File: src/rtl/alu_issue_ctrl_if.sv
// Instruction-in and result-out streams between alu_issue_ctrl and its neighbours.
// Latency: none; this is wiring only.
// Backpressure: InReady throttles the producer, OutReady throttles the result stream.
interface alu_issue_ctrl_if #(
  parameter int TAGW = 4
) ();
  // Upstream instruction stream
  logic            InValid;
  logic            InReady;
  logic [3:0]      InRegSel;
  logic [3:0]      InOpr;

  // Downstream result stream
  logic            OutValid;
  logic            OutReady;
  logic [7:0]      OutRes;
  logic [7:0]      OutStat;
  logic [TAGW-1:0] OutTag;

  // Block side: consumes instructions, produces results
  modport slave (
    input  InValid, InRegSel, InOpr, OutReady,
    output InReady, OutValid, OutRes, OutStat, OutTag
  );

  // Environment side: produces instructions, consumes results
  modport master (
    output InValid, InRegSel, InOpr, OutReady,
    input  InReady, OutValid, OutRes, OutStat, OutTag
  );
endinterface

File: src/rtl/alu_issue_ctrl.sv
// Queues (RegSel,Opr) pairs, drives them to mainALU, captures Res/Stat after a settle time.
// Latency: accept at edge k into an idle empty block -> OutValid after edge k+2+SETTLE.
// Backpressure: OutReady=0 holds the result in HOLD; the FIFO fills and InReady drops when full.
module alu_issue_ctrl #(
  parameter int DEPTH  = 4,
  parameter int SETTLE = 1,
  parameter int TAGW   = 4
) (
  input  logic       Clk,
  input  logic       Rst,
  alu_issue_ctrl_if.slave io,
  output logic [3:0] RegSel,
  output logic [3:0] Opr,
  input  logic [7:0] Res,
  input  logic [7:0] Stat,
  output logic [7:0] StickyStat,
  input  logic       StatClr,
  output logic       Busy
);

  localparam int PW = (DEPTH > 1) ? $clog2(DEPTH) : 1;
  localparam int CW = PW + 1;

  typedef enum logic [1:0] {
    S_IDLE = 2'd0,
    S_WAIT = 2'd1,
    S_HOLD = 2'd2
  } state_t;

  // Instruction FIFO storage: {RegSel, Opr} per entry
  logic [7:0]      r_mem [DEPTH];
  logic [PW-1:0]   r_wptr;
  logic [PW-1:0]   r_rptr;
  logic [CW-1:0]   r_count;

  state_t          r_state;
  state_t          w_state_nxt;
  logic [3:0]      r_cnt;

  logic [3:0]      r_regsel;
  logic [3:0]      r_opr;
  logic            r_out_vld;
  logic [7:0]      r_out_res;
  logic [7:0]      r_out_stat;
  logic [TAGW-1:0] r_out_tag;
  logic [TAGW-1:0] r_tag;
  logic [7:0]      r_sticky;

  logic            w_full;
  logic            w_empty;
  logic            w_push;
  logic            w_pop;
  logic            w_capture;
  logic            w_release;
  logic [7:0]      w_head;

  // Full is judged on the registered count only, so a same-cycle pop never
  // opens room for a push.
  assign w_full  = (r_count == CW'(DEPTH));
  assign w_empty = (r_count == '0);
  assign w_push  = io.InValid && !w_full;
  assign w_head  = r_mem[r_rptr];

  // FIFO storage write; contents need no reset because occupancy gates reads
  always_ff @(posedge Clk) begin
    if (w_push) begin
      r_mem[r_wptr] <= {io.InRegSel, io.InOpr};
    end
  end

  // FIFO pointers and occupancy; pointers wrap naturally at power-of-two DEPTH
  always_ff @(posedge Clk) begin
    if (Rst) begin
      r_wptr  <= '0;
      r_rptr  <= '0;
      r_count <= '0;
    end else begin
      if (w_push) begin
        r_wptr <= r_wptr + 1'b1;
      end
      if (w_pop) begin
        r_rptr <= r_rptr + 1'b1;
      end
      if (w_push && !w_pop) begin
        r_count <= r_count + 1'b1;
      end else if (!w_push && w_pop) begin
        r_count <= r_count - 1'b1;
      end
    end
  end

  // Issue FSM state register
  always_ff @(posedge Clk) begin
    if (Rst) begin
      r_state <= S_IDLE;
    end else begin
      r_state <= w_state_nxt;
    end
  end

  // Issue FSM next-state: IDLE issues, WAIT settles, HOLD waits for the consumer
  always_comb begin
    w_state_nxt = r_state;
    case (r_state)
      S_IDLE: if (!w_empty)          w_state_nxt = S_WAIT;
      S_WAIT: if (r_cnt == 4'd0)     w_state_nxt = S_HOLD;
      S_HOLD: if (w_release)         w_state_nxt = S_IDLE;
      default:                       w_state_nxt = S_IDLE;
    endcase
  end

  // Issue FSM decoded strobes for the datapath
  always_comb begin
    w_pop     = 1'b0;
    w_capture = 1'b0;
    w_release = 1'b0;
    case (r_state)
      S_IDLE: w_pop     = !w_empty;
      S_WAIT: w_capture = (r_cnt == 4'd0);
      S_HOLD: w_release = r_out_vld && io.OutReady;
      default: ;
    endcase
  end

  // ALU operand registers and settle counter; operands only move on issue
  always_ff @(posedge Clk) begin
    if (Rst) begin
      r_regsel <= '0;
      r_opr    <= '0;
      r_cnt    <= '0;
    end else if (w_pop) begin
      r_regsel <= w_head[7:4];
      r_opr    <= w_head[3:0];
      r_cnt    <= 4'(SETTLE);
    end else if (r_state == S_WAIT && r_cnt != 4'd0) begin
      r_cnt <= r_cnt - 1'b1;
    end
  end

  // Result capture, sequence tag and result-valid handshake
  always_ff @(posedge Clk) begin
    if (Rst) begin
      r_out_vld  <= 1'b0;
      r_out_res  <= '0;
      r_out_stat <= '0;
      r_out_tag  <= '0;
      r_tag      <= '0;
    end else if (w_capture) begin
      r_out_vld  <= 1'b1;
      r_out_res  <= Res;
      r_out_stat <= Stat;
      r_out_tag  <= r_tag;
      r_tag      <= r_tag + 1'b1;
    end else if (w_release) begin
      r_out_vld  <= 1'b0;
    end
  end

  // Sticky status: a clear coinciding with a capture keeps only the new Stat
  always_ff @(posedge Clk) begin
    if (Rst) begin
      r_sticky <= '0;
    end else if (StatClr) begin
      r_sticky <= w_capture ? Stat : 8'h00;
    end else if (w_capture) begin
      r_sticky <= r_sticky | Stat;
    end
  end

  assign io.InReady  = !w_full;
  assign io.OutValid = r_out_vld;
  assign io.OutRes   = r_out_res;
  assign io.OutStat  = r_out_stat;
  assign io.OutTag   = r_out_tag;
  assign RegSel      = r_regsel;
  assign Opr         = r_opr;
  assign StickyStat  = r_sticky;
  assign Busy        = (r_state != S_IDLE) || !w_empty;

endmodule

File: src/flat_wrapper.sv
// flat-port wrapper written by rule: the top's interface ports become plain ports
module alu_issue_ctrl_flat 
#(
  parameter int DEPTH  = 4,
  parameter int SETTLE = 1,
  parameter int TAGW   = 4
)
  (Clk, Rst, RegSel, Opr, Res, Stat, StickyStat, StatClr, Busy, io_InValid, io_InRegSel, io_InOpr, io_OutReady, io_InReady, io_OutValid, io_OutRes, io_OutStat, io_OutTag);
  alu_issue_ctrl_if #(.TAGW(TAGW)) io_i ();
  input  logic Clk;
  input  logic Rst;
  output logic [3:0] RegSel;
  output logic [3:0] Opr;
  input  logic [7:0] Res;
  input  logic [7:0] Stat;
  output logic [7:0] StickyStat;
  input  logic StatClr;
  output logic Busy;
  input wire logic [$bits(io_i.InValid)-1:0] io_InValid;
  input wire logic [$bits(io_i.InRegSel)-1:0] io_InRegSel;
  input wire logic [$bits(io_i.InOpr)-1:0] io_InOpr;
  input wire logic [$bits(io_i.OutReady)-1:0] io_OutReady;
  output wire logic [$bits(io_i.InReady)-1:0] io_InReady;
  output wire logic [$bits(io_i.OutValid)-1:0] io_OutValid;
  output wire logic [$bits(io_i.OutRes)-1:0] io_OutRes;
  output wire logic [$bits(io_i.OutStat)-1:0] io_OutStat;
  output wire logic [$bits(io_i.OutTag)-1:0] io_OutTag;
  assign io_i.InValid = io_InValid;
  assign io_i.InRegSel = io_InRegSel;
  assign io_i.InOpr = io_InOpr;
  assign io_i.OutReady = io_OutReady;
  assign io_InReady = io_i.InReady;
  assign io_OutValid = io_i.OutValid;
  assign io_OutRes = io_i.OutRes;
  assign io_OutStat = io_i.OutStat;
  assign io_OutTag = io_i.OutTag;
  alu_issue_ctrl #(.DEPTH(DEPTH), .SETTLE(SETTLE), .TAGW(TAGW)) u_core (.Clk(Clk), .Rst(Rst), .io(io_i), .RegSel(RegSel), .Opr(Opr), .Res(Res), .Stat(Stat), .StickyStat(StickyStat), .StatClr(StatClr), .Busy(Busy));
endmodule
File: config.mk
export PLATFORM = ihp-sg13g2
export DESIGN_NAME = alu_issue_ctrl_flat
export DESIGN_NICKNAME = d
export VERILOG_FILES = /design/src/rtl/alu_issue_ctrl_if.sv /design/src/rtl/alu_issue_ctrl.sv /design/src/flat_wrapper.sv
export SDC_FILE = /design/constraint.sdc
export NUM_CORES = 1
export LEC_CHECK = 0
export ABC_AREA = 1
export BUFFER_PORTS_ARGS = -buffer_cell sg13g2_buf_2
export CAP_MARGIN = 20
export CORE_ASPECT_RATIO = 0.8
export CORE_UTILIZATION = 32
export CTS_CLUSTER_SIZE = 8
export DETAILED_ROUTE_END_ITERATION = 12
export GPL_ROUTABILITY_DRIVEN = 0
export GPL_TIMING_DRIVEN = 0
export PLACE_DENSITY = 0.6
export SLEW_MARGIN = 20
export SYNTH_ARGS = -nofsm -noshare
export SYNTH_HDL_FRONTEND = slang
export SYNTH_SLANG_ARGS = --single-unit
File: constraint.sdc
create_clock -name Clk -period 1.37 [get_ports Clk]
set_input_delay 0.0685 -clock Clk [delete_from_list [all_inputs] [get_ports Clk]]
set_output_delay 0.0685 -clock Clk [all_outputs]
set_load 0.1 [all_outputs]
==> results of run 1 <==
-- final cells by class --
type,instances,area [um^2]
inverter,48,263
timing repair buffer,105,1040
fill,1291,11800
buffer,22,301
clock buffer,17,749
multi-input combinational,256,2320
clock inverter,10,54.4
tie,86,624
sequential,86,4210
-- report_power, final --
part	internal [mW]	switching (mW)	total [mW]
Sequential	4.50	0.267	4.76
Combinational	1.01	2.10	3.11
Clock	1.77	0.789	2.56
-- through the flow --
step                      utilization, %  power [mW]  cell area, um^2  setup slack [ps]
after floorplan                        -        7.08             7710               177
after global placement              38.9        7.72             8310               279
after detailed placement            39.6        7.86             8450             -57.7
after CTS                           44.7        10.5             9530              36.3
after global routing                44.8        10.9             9560              9.05
final                               44.8        10.4             9560               130
-- placed cells by master, fill, tap and decap left out, drive strengths merged --
master and count:
nor2 18, nand3b 2, nand2 76, nand2b 9
dfrbpq 86, and2 1, a21oi 53, nor3 9
a21o 1, a22oi 8, tiehi 86, o21ai 53
nor2b 6, inv 58, buf 127, mux2 8
dlygate4sd3 17, xnor2 4, nand3 8
-- timing repair --
| action | in CTS | in global routing |
|---|---|---|
| setup buffers | 0 | 3 |
| setup endpoints to repair | 8 | 26 |
| pin swaps | 0 | 2 |
| hold buffers | 17 | 0 |
| gates resized for setup | 1 | 3 |
| hold endpoints to repair | 25 | 0 |
-- synth_stat cells, drive strengths merged, types with 2 or more instances --
master | number | share of area, %
o21ai | 53 | 6.8
nor2b | 6 | 0.82
dfrbpq | 86 | 59
buf | 22 | 4.2
inv | 48 | 3.7
a21oi | 53 | 6.9
nor2 | 18 | 1.9
nand3 | 8 | 1.0
nand3b | 2 | 0.36
nand2 | 76 | 8.0
xnor2 | 4 | 0.82
a22oi | 8 | 1.2
mux2 | 8 | 2.0
nand2b | 9 | 1.2
nor3 | 9 | 1.3
-- registers in the layout (all words and copies together) (netlist names) --
register            count
u_core.io.OutValid      1
u_core.r_wptr           2
u_core.r_rptr           2
u_core.Opr              4
u_core.RegSel           4
u_core.io.OutStat       8
u_core.io.OutTag        4
u_core.r_tag            4
u_core.r_count          3
u_core.io.OutRes        8
u_core.r_mem           32
u_core.r_state          2
u_core.StickyStat       8
u_core.r_cnt            4
-- worst max path at each step --
stage / cells after the start / startpoint / end / slack (ps)
final: 8 / u_core.r_state[1]$_SDFFE_PP0P_ / u_core.Opr[1]$_SDFFE_PP0P_ / 130
after global routing: 8 / u_core.r_state[0]$_SDFFE_PP0P_ / u_core.StickyStat[0]$_SDFFE_PP0P_ / 9
after CTS: 8 / u_core.r_state[1]$_SDFFE_PP0P_ / u_core.Opr[1]$_SDFFE_PP0P_ / 40
after detailed placement: 8 / u_core.r_state[1]$_SDFFE_PP0P_ / u_core.RegSel[3]$_SDFFE_PP0P_ / -60
after global placement: 7 / u_core.r_count[0]$_SDFFE_PP0P_ / u_core.r_mem[1][0]$_DFFE_PP_ / 280
after floorplan: 8 / u_core.r_count[0]$_SDFFE_PP0P_ / u_core.r_mem[1][0]$_DFFE_PP_ / 180
-- routing by layer --
metal,GRT usage [%],vias up
Metal3,9.49,14
Metal4,0,0
Metal5,0,-
Metal2,13.0,1377
Metal1,-,1757
-- cells by family (layout without fill, tap and decap cells) --
logic type                count (synthesis)  in the layout  share of synthesized area (%)
xor gates and xnor gates                  4              4                          0.818
and+or+nand+nor                         129            129                           14.7
other                                     1             86                          0.102
buffers and inverters                    70            202                           7.95
AOI/OAI and AO/OA                       115            115                           15.0
DFF                                      86             86                           59.4
muxes                                     8              8                           2.05
-- worst register-to-register path, stage delays in order, from the launching register on --
cell      delay [ps]
dfrbpq_1         180
nor2_1           130
inv_1             60
a21oi_2          110
buf_4            130
buf_2            160
buf_8            110
buf_2            130
a21oi_1           90
==> summary.md, run 1 <==
| Metric | Value |
|---|---|
| Status | finished with violations |
| Failing checks | max-fanout violations |
| Least-Margin Pin Slew | 224 ps |
| Die W | 201 um |
| RSZ-0062 raised after global routing | false |
| CTS Buf Count | 17 |
| CP max stage cell | dfrbpq_1 |
| Post-detail-place hpwl | 10.7 mm |
| Crit path buffers/inverters | 5 |
| Final setup TNS | 0 ps |
| Worst setup SP type | register |
| Hold Path End | u_core.r_mem[0][5]$_DFFE_PP_ |
| Final setup violation count | 0 |
| Flops & latches, synth | 86 |
| Overflow after GRT | 0 |
| Drt pass-1 iters | 4 |
| Peak VDD IR | 18.6 mV |
| Highest Signal Layer | Metal4 |
| Max-fanout violation count | 1 |
| Worst EP required | 1530 ps |
| Area delta synth->final | 34.8% |
| Crit-path max cell delay | 180 ps |
| Critical path arrival | 1400 ps |
| Initial antenna violation count | 0 |
| Most used cell, CP | buf_2 |
| Metal3 wire len | 6.05 mm |
| Unique cell type count in the Yosys netlist | 27 |
| Tapcell count | 0 |
| Chip Height | 168 um |
| Antenna fix cells | 0 |
| Slew headroom | 91.1% |
| Cells after Synth | 413 |
| DRC viols | 0 |
| Largest net degree at the start of global routing | 17 |
| FP Rows | 34 |
| Starting DRT DRC Count | 134 |
| Register-to-Register Setup Slack | 130 ps |
| Warnings, synthesis | 1 |
| Drt total wl | 13.7 mm |
| Post-synthesis cell area | 7090 um^2 |
| CTS sink cnt | 86 |
| Fin. Hold Viols | 0 |
| Port bufs | 66 |
| First-pass GRT wire length | 21.3 mm |
| Vias after detailed routing | 3148 |
| Avg Inst Size Synth | 17.2 um^2 |
| Initial Utilization | 33.2% |
| Setup crit end kind | register |
| Final ANT Viol Nets | 0 |
| Ports | 68 |
| Metal4 wire length | 46 um |
| Area of the core | 21300 um^2 |
| Seq/Total Area, Yosys | 59.4% |
| Clk buf depth | 2 |
| Htree depth | 4 |
| CP Max Fanout | 8 |
| CP Cell Sequence | nor2_1 > inv_1 > a21oi_2 > buf_4 > buf_2 > buf_8 > buf_2 > a21oi_1 |
| Hold Crit Start | io_InRegSel[1] |
| Worst-path clk slew | 30 ps |
| Share of layout cells above drive strength 1 | 17.8% |
| Later-pin clock latency in the skew report | 290 ps |
| Max-cap violations | 0 |
| Worst hold stages | 3 |
| Routed len/inst | 21.7 um |
| Vias per std cell | 5.00 |
| Hold crit path type | in -> reg |
| Crit Reg-Reg Startpoint | u_core.r_state[1]$_SDFFE_PP0P_ |
| Maximum clock rate | 806 MHz |
| Vias in the first global route | 3318 |
| Final Cycle Share | 90.5% |
| Worst Reg2Reg Path Length in Cells | 8 |
| Critical path's top delay family | buffers and inverters |
| Crit path time final | 1240 ps |
| Die footprint | 33900 um^2 |
| CP Class | reg -> reg |
| Primary FF master, synth | dfrbpq_1 |
| Leakage dissipation | 792 nW |
| GRT Total Usage | 5.55% |
| Pins over their slew limit | 0 |
| Final Skew | 4.31 ps |
| Final nets | 651 |
| Root Buffer | buf_8 |
| Post-route insts no fill | 630 |
| Pwr dens | 1090 nW/um^2 |
| Wl on Metal2 | 7.56 mm |
| Reg-to-reg endpoint | u_core.Opr[1]$_SDFFE_PP0P_ |
| Dpl cells | 583 |
| TritonCTS clock tree | built |
| Worst hold margin | 16.5 ps |
No activity file was read; power rests on OpenSTA's default activity.
==> run 2: changes to the inputs <==
- SETUP_SLACK_MARGIN: default -> 0.4
==> summary.md, run 2 (same netlist as run 1, synthesis figures left out) <==
| Metric | Value |
|---|---|
| Final ANT Viol Nets | 0 (unchanged) |
| Max-fanout violation count | 1 (unchanged) |
| Ports | 68 (unchanged) |
| Most used cell, CP | buf_16 (was buf_2) |
| Initial antenna violation count | 0 (unchanged) |
| Vias per std cell | 5.13 (was 5.00) |
| Setup ws final | 321 ps (was 130 ps) |
| Worst-path clk slew | 30 ps (about the same) |
| Slew headroom | 88.7% (was 91.1%) |
| Area delta synth->final | 56.1% (was 34.8%) |
| RSZ-0062 raised after global routing | true (was false) |
| Critical path arrival | 1210 ps (was 1400 ps) |
| Drt total wl | 16.3 mm (was 13.7 mm) |
| Share of layout cells above drive strength 1 | 31.7% (was 17.8%) |
| Routed len/inst | 24.0 um (was 21.7 um) |
| Vias in the first global route | 3592 (was 3318) |
| Placed Area | 8460 um^2 (was 8450 um^2) |
| GRT Total Usage | 6.35% (was 5.55%) |
| Least-Margin Pin Slew | 282 ps (was 224 ps) |
| Setup crit end kind | register (unchanged) |
| Crit-path max cell delay | 200 ps (was 180 ps) |
| Pwr dens | 1090 nW/um^2 (about the same) |
| FP Rows | 34 (unchanged) |
| Max-cap violations | 0 (unchanged) |
| Post-route insts no fill | 676 (was 630) |
| CTS sink cnt | 86 (unchanged) |
| Root Buffer | buf_8 (unchanged) |
| Commonest cells after routing, fill and taps aside | tiehi (86), dfrbpq_1 (80), buf_2 (74), inv_1 (54), o21ai_1 (53) (was dfrbpq_1 (86), tiehi (86), buf_2 (73), nand2_1 (72), inv_1 (57)) |
| Drt pass-1 iters | 4 (unchanged) |
| Die W | 201 um (unchanged) |
| Chip Height | 168 um (unchanged) |
| Antenna fix cells | 0 (unchanged) |
| Htree depth | 4 (unchanged) |
| Final Cycle Share | 76.6% (was 90.5%) |
| Crit path buffers/inverters | 3 (was 5) |
| Post-detail-place hpwl | 11.0 mm (was 10.7 mm) |
| CP Cell Sequence | nor3_2 > nand2_2 > nor2b_2 > buf_8 > buf_16 > buf_16 > o21ai_1 > a21oi_1 (was nor2_1 > inv_1 > a21oi_2 > buf_4 > buf_2 > buf_8 > buf_2 > a21oi_1) |
| Reg with most FFs | u_core.r_mem (unchanged) |
| Pre-CTS setup slack | -54.6 ps (was -57.7 ps) |
| Die footprint | 33900 um^2 (unchanged) |
| CP Max Fanout | 8 (unchanged) |
| CTS Buf Count | 17 (unchanged) |
| Peak VDD IR | 8.09 mV (was 18.6 mV) |
| Fin. Hold Viols | 0 (unchanged) |
| Starting DRT DRC Count | 155 (was 134) |
| Worst EP required | 1530 ps (about the same) |
| Clk buf depth | 2 (unchanged) |
| Dpl cells | 583 (unchanged) |
| Final nets | 697 (was 651) |
| Initial Utilization | 33.2% (unchanged) |
| Leakage dissipation | 742 nW (was 792 nW) |
| Hold crit path type | in -> reg (unchanged) |
| Max reg flops | 32 (unchanged) |
| Final Cell Area | 11100 um^2 (was 9560 um^2) |
| Port bufs | 66 (unchanged) |
| Tapcell count | 0 (unchanged) |
| Final setup violation count | 0 (unchanged) |
| Critical path's top delay family | simple AND/OR/NAND/NOR gates (was buffers and inverters) |
| Overflow after GRT | 0 (unchanged) |
| Final setup TNS | 0 ps (unchanged) |
| Worst hold margin | 14.5 ps (was 16.5 ps) |
| CP max stage cell | dfrbpq_2 (was dfrbpq_1) |
| Worst setup SP type | register (unchanged) |
| Most common cell after layout, fill and taps aside | tiehi |
| Area of the core | 21300 um^2 (unchanged) |
| Maximum clock rate | 953 MHz (was 806 MHz) |
| Status | finished with violations (unchanged) |
| Crit path time final | 1050 ps (was 1240 ps) |
| DRC viols | 0 (unchanged) |
| Final Total Pwr | 12.0 mW (was 10.4 mW) |
| TritonCTS clock tree | built (unchanged) |
| Fin util | 51.9% (was 44.8%) |
| Largest net degree at the start of global routing | 17 (unchanged) |
| Failing checks | max-fanout violations (unchanged) |
| Pins over their slew limit | 0 (unchanged) |
| Final Skew | 2.71 ps (was 4.31 ps) |
| Later-pin clock latency in the skew report | 290 ps (about the same) |
| Vias after detailed routing | 3471 (was 3148) |
| First-pass GRT wire length | 24.2 mm (was 21.3 mm) |
| CP Class | reg -> reg (unchanged) |
run 2: changes by cell type in the layout (fill, tap and decap cells not counted), moves of 4 or more:
cell | previous run | this run
a21oi_1 | 51 | 26
a21oi_2 | 2 | 27
nand2_1 | 72 | 47
nand2_2 | 4 | 29
buf_16 | 16 | 32
buf_8 | 7 | 21
buf_1 | 26 | 38
nor2_1 | 16 | 9
nor2_2 | 2 | 9
dfrbpq_1 | 86 | 80
dfrbpq_2 | 0 | 6
nor3_1 | 8 | 4
nor3_2 | 1 | 5
run 2: worst reg2reg max path, delay by kind of cell (launching register included):
family                 cells  stage delay (ps)
AND/OR/NAND/NOR            3              300
buffers and inverters      3              260
flip-flops                 1              200
AO/OA/AOI/OAI              2              160
run 2: report_power, final:
part / switching (mW) / internal (mW) / total (mW)
Clock: 0.808 / 1.77 / 2.58
Sequential: 0.286 / 4.51 / 4.80
Combinational: 2.54 / 2.11 / 4.65
Total: 3.63 / 8.39 / 12.0
run 2: cell type report:
type	count	area, um^2
Fill cell	1153	10300
Sequential cell	86	4220
Multi-Input combinational cell	256	2600
Timing Repair Buffer	151	2070
Clock buffer	17	749
Tie cell	86	624
Buffer	22	475
Inverter	48	279
Clock inverter	10	54.4
run 2: worst paths after layout:
kind,cells after the start,slack [ps],start,to
worst max-delay path,8,320,u_core.r_cnt[0]$_SDFFE_PP0P_,u_core.io.OutTag[3]$_SDFFE_PP0P_
worst min-delay path,3,10,io_OutReady,u_core.r_state[1]$_SDFFE_PP0P_
worst max register to register,8,320,u_core.r_cnt[0]$_SDFFE_PP0P_,u_core.io.OutTag[3]$_SDFFE_PP0P_
worst min register to register,2,280,u_core.r_mem[2][6]$_DFFE_PP_,u_core.r_mem[2][6]$_DFFE_PP_
run 2: metal layers:
metal	GRT usage [%]	vias up	routed length, um
Metal3	10.1	60	6780
Metal1	-	1851	-
Metal2	15.8	1556	9110
Metal5	0	-	8
Metal4	0.0777	4	358
run 2: timing repair:
item | 4_1_cts | 5_1_grt
endpoints found under the hold margin | 30 | 0
setup endpoints to repair | 73 | 87
setup buffers | 33 | 13
resized for setup | 81 | 81
hold buffers | 20 | 0
pin swaps | 22 | 24
==> run 3: changes to the inputs <==
- PLACE_DENSITY: 0.6 -> 0.62
- clock period: 1.37 -> 0.9 ns (I/O delays scaled with it)
==> summary.md, run 3 (same netlist as run 1, synthesis figures left out) <==
| Metric | Value |
|---|---|
| Final nets | 747 (was 697) |
| Clock Power Share | 19.3% (was 21.4%) |
| Hold crit path type | in -> reg (unchanged) |
| Final ANT Viol Nets | 0 (unchanged) |
| FP Rows | 34 (unchanged) |
| Routed len/inst | 25.3 um (was 24.0 um) |
| Die W | 201 um (unchanged) |
| Flop pwr share | 36.3% (was 39.9%) |
| Tapcell count | 0 (unchanged) |
| Later-pin clock latency in the skew report | 300 ps (was 290 ps) |
| CP Max Fanout | 5 (was 8) |
| Setup crit end kind | register (unchanged) |
| Metal4 wire length | 420 um (was 358 um) |
| Fin util | 62.4% (was 51.9%) |
| Wl on Metal2 | 10.3 mm (was 9.11 mm) |
| Sw frac | 29.1% (was 30.2%) |
| Final Skew | 3.24 ps (was 2.71 ps) |
| Root Buffer | buf_8 (unchanged) |
| Drt total wl | 18.5 mm (was 16.3 mm) |
| Initial Utilization | 33.2% (unchanged) |
| Commonest cells after routing, fill and taps aside | tiehi (86), buf_16 (76), buf_1 (76), o21ai_1 (53), inv_1 (52) (was tiehi (86), dfrbpq_1 (80), buf_2 (74), inv_1 (54), o21ai_1 (53)) |
| Vias after detailed routing | 3727 (was 3471) |
| Metal3 wire len | 7.77 mm (was 6.78 mm) |
| Comb pwr share | 44.4% (was 38.7%) |
| First-pass GRT wire length | 27.0 mm (was 24.2 mm) |
| Failing checks | max-fanout violations, negative setup slack (was max-fanout violations) |
| Pint | 14.8 mW (was 8.39 mW) |
| Most common cell after layout, fill and taps aside | tiehi (unchanged) |
| Ports | 68 (unchanged) |
| Starting DRT DRC Count | 203 (was 155) |
| Vias per std cell | 5.11 (was 5.13) |
| Least-Margin Pin Slew | 321 ps (was 282 ps) |
| Pins over their slew limit | 0 (unchanged) |
| Reg with most FFs | u_core.r_mem (unchanged) |
| Port bufs | 66 (unchanged) |
| Fin. Hold Viols | 0 (unchanged) |
| CTS Buf Count | 17 (unchanged) |
| Initial antenna violation count | 0 (unchanged) |
| RSZ-0062 raised after global routing | true (unchanged) |
| Dpl cells | 583 (unchanged) |
| Chip Height | 168 um (unchanged) |
| Status | finished with violations (unchanged) |
| Drt pass-1 iters | 4 (unchanged) |
| Leakage dissipation | 671 nW (was 742 nW) |
| Max-cap violations | 0 (unchanged) |
| Maximum clock rate | 927 MHz (was 953 MHz) |
| Max reg flops | 32 (unchanged) |
| Antenna fix cells | 0 (unchanged) |
| Slew headroom | 87.2% (was 88.7%) |
| Pwr dens | 1570 nW/um^2 (was 1090 nW/um^2) |
| Crit path time final | 1080 ps (was 1050 ps) |
| Pre-CTS setup slack | -481 ps (was -54.6 ps) |
| Worst-path clk slew | 30 ps (about the same) |
| Area of the core | 21300 um^2 (unchanged) |
| Overflow after GRT | 0 (unchanged) |
| Net Sw Power | 6.07 mW (was 3.63 mW) |
| Vias in the first global route | 3870 (was 3592) |
| Share of layout cells above drive strength 1 | 38.8% (was 31.7%) |
| Worst EP required | 1070 ps (was 1530 ps) |
| Worst setup SP type | register (unchanged) |
| CP Class | reg -> reg (unchanged) |
| TritonCTS clock tree | built (unchanged) |
| Area delta synth->final | 87.7% (was 56.1%) |
| Post-detail-place hpwl | 10.8 mm (was 11.0 mm) |
| Htree depth | 4 (unchanged) |
| DRC viols | 0 (unchanged) |
| Final Cycle Share | 120% (was 76.6%) |
| Setup ws final | -178 ps (was 321 ps) |
| Final setup violation count | 87 (was 0) |
| Clk buf depth | 2 (unchanged) |
| Die footprint | 33900 um^2 (unchanged) |
| Peak VDD IR | 23.2 mV (was 8.09 mV) |
| Critical path arrival | 1250 ps (was 1210 ps) |
| Max-fanout violation count | 1 (unchanged) |
| CTS sink cnt | 86 (unchanged) |
| Post-route insts no fill | 730 (was 676) |
| Largest net degree at the start of global routing | 17 (unchanged) |
| GRT Total Usage | 7.08% (was 6.35%) |
-- run 3: power by group through the flow --
stage	logic, mW	clock network, mW	registers, mW
floorplan	2.81	0	8.44
global placement	4.99	0	7.30
detailed placement	5.18	0	7.33
CTS	8.55	4.07	7.54
global route	9.74	4.23	7.66
finish	9.26	4.03	7.57
-- run 3: repair_timing --
action | in CTS | in global routing
gates cloned | 0 | 0
resized for setup | 269 | 40
hold buffers | 26 | 0
endpoints found under the hold margin | 57 | 0
setup endpoints to repair | 125 | 125
pin swaps | 39 | 22
setup buffers | 63 | 27
-- run 3: worst max-delay path: stages (launching register included) --
cell	delay (ps)
dfrbpq_2	190
nor2_2	140
a21oi_2	120
buf_2	110
buf_2	80
nor2_2	80
inv_2	60
nor2b_1	70
nand2_1	70
nand2_2	40
-- run 3: path summary, 6_finish.rpt --
| kind | to | slack [ps] | cells after the start | from |
|---|---|---|---|---|
| setup / recovery | u_core.r_cnt[2]$_SDFFE_PP0P_ | -180 | 9 | u_core.r_count[1]$_SDFFE_PP0P_ |
| hold / removal | u_core.r_cnt[3]$_SDFFE_PP0P_ | 70 | 4 | Rst |
| setup reg to reg | u_core.r_cnt[2]$_SDFFE_PP0P_ | -180 | 9 | u_core.r_count[1]$_SDFFE_PP0P_ |
| hold reg to reg | u_core.r_mem[3][7]$_DFFE_PP_ | 290 | 2 | u_core.r_mem[3][7]$_DFFE_PP_ |
-- run 3: cell type report --
class	instances	area (um^2)
multi-input combinational	256	2670
sequential	86	4300
clock inverter	10	54.4
inverter	48	283
buffer	22	513
tie	86	624
clock buffer	21	778
timing repair buffer	201	4090
fill	1000	8030
-- run 3: layer usage --
metal | vias to the layer above | global-route usage (%) | share of wire, %
Metal1 | 1959 | - | -
Metal2 | 1697 | 17.7 | 56
Metal3 | 71 | 11.1 | 42
Metal4 | 0 | 0.142 | 2.3
Metal5 | - | 0 | 0
-- run 3: stage by stage --
| stage | total power [mW] | area, um^2 | TNS, ps | hold WS, ps |
|---|---|---|---|---|
| 4_1_cts | 20.2 | 12900 | -5140 | 49.8 |
| 6_report | 20.9 | 13300 | -7290 | 72.5 |
| 5_1_grt | 21.6 | 13300 | -12370 | 86.1 |
| 3_5_place_dp | 12.5 | 8750 | -20550 | 212 |
| 2_1_floorplan | 11.3 | 8010 | -5050 | 144 |
| 3_3_place_gp | 12.3 | 8610 | -5210 | 213 |
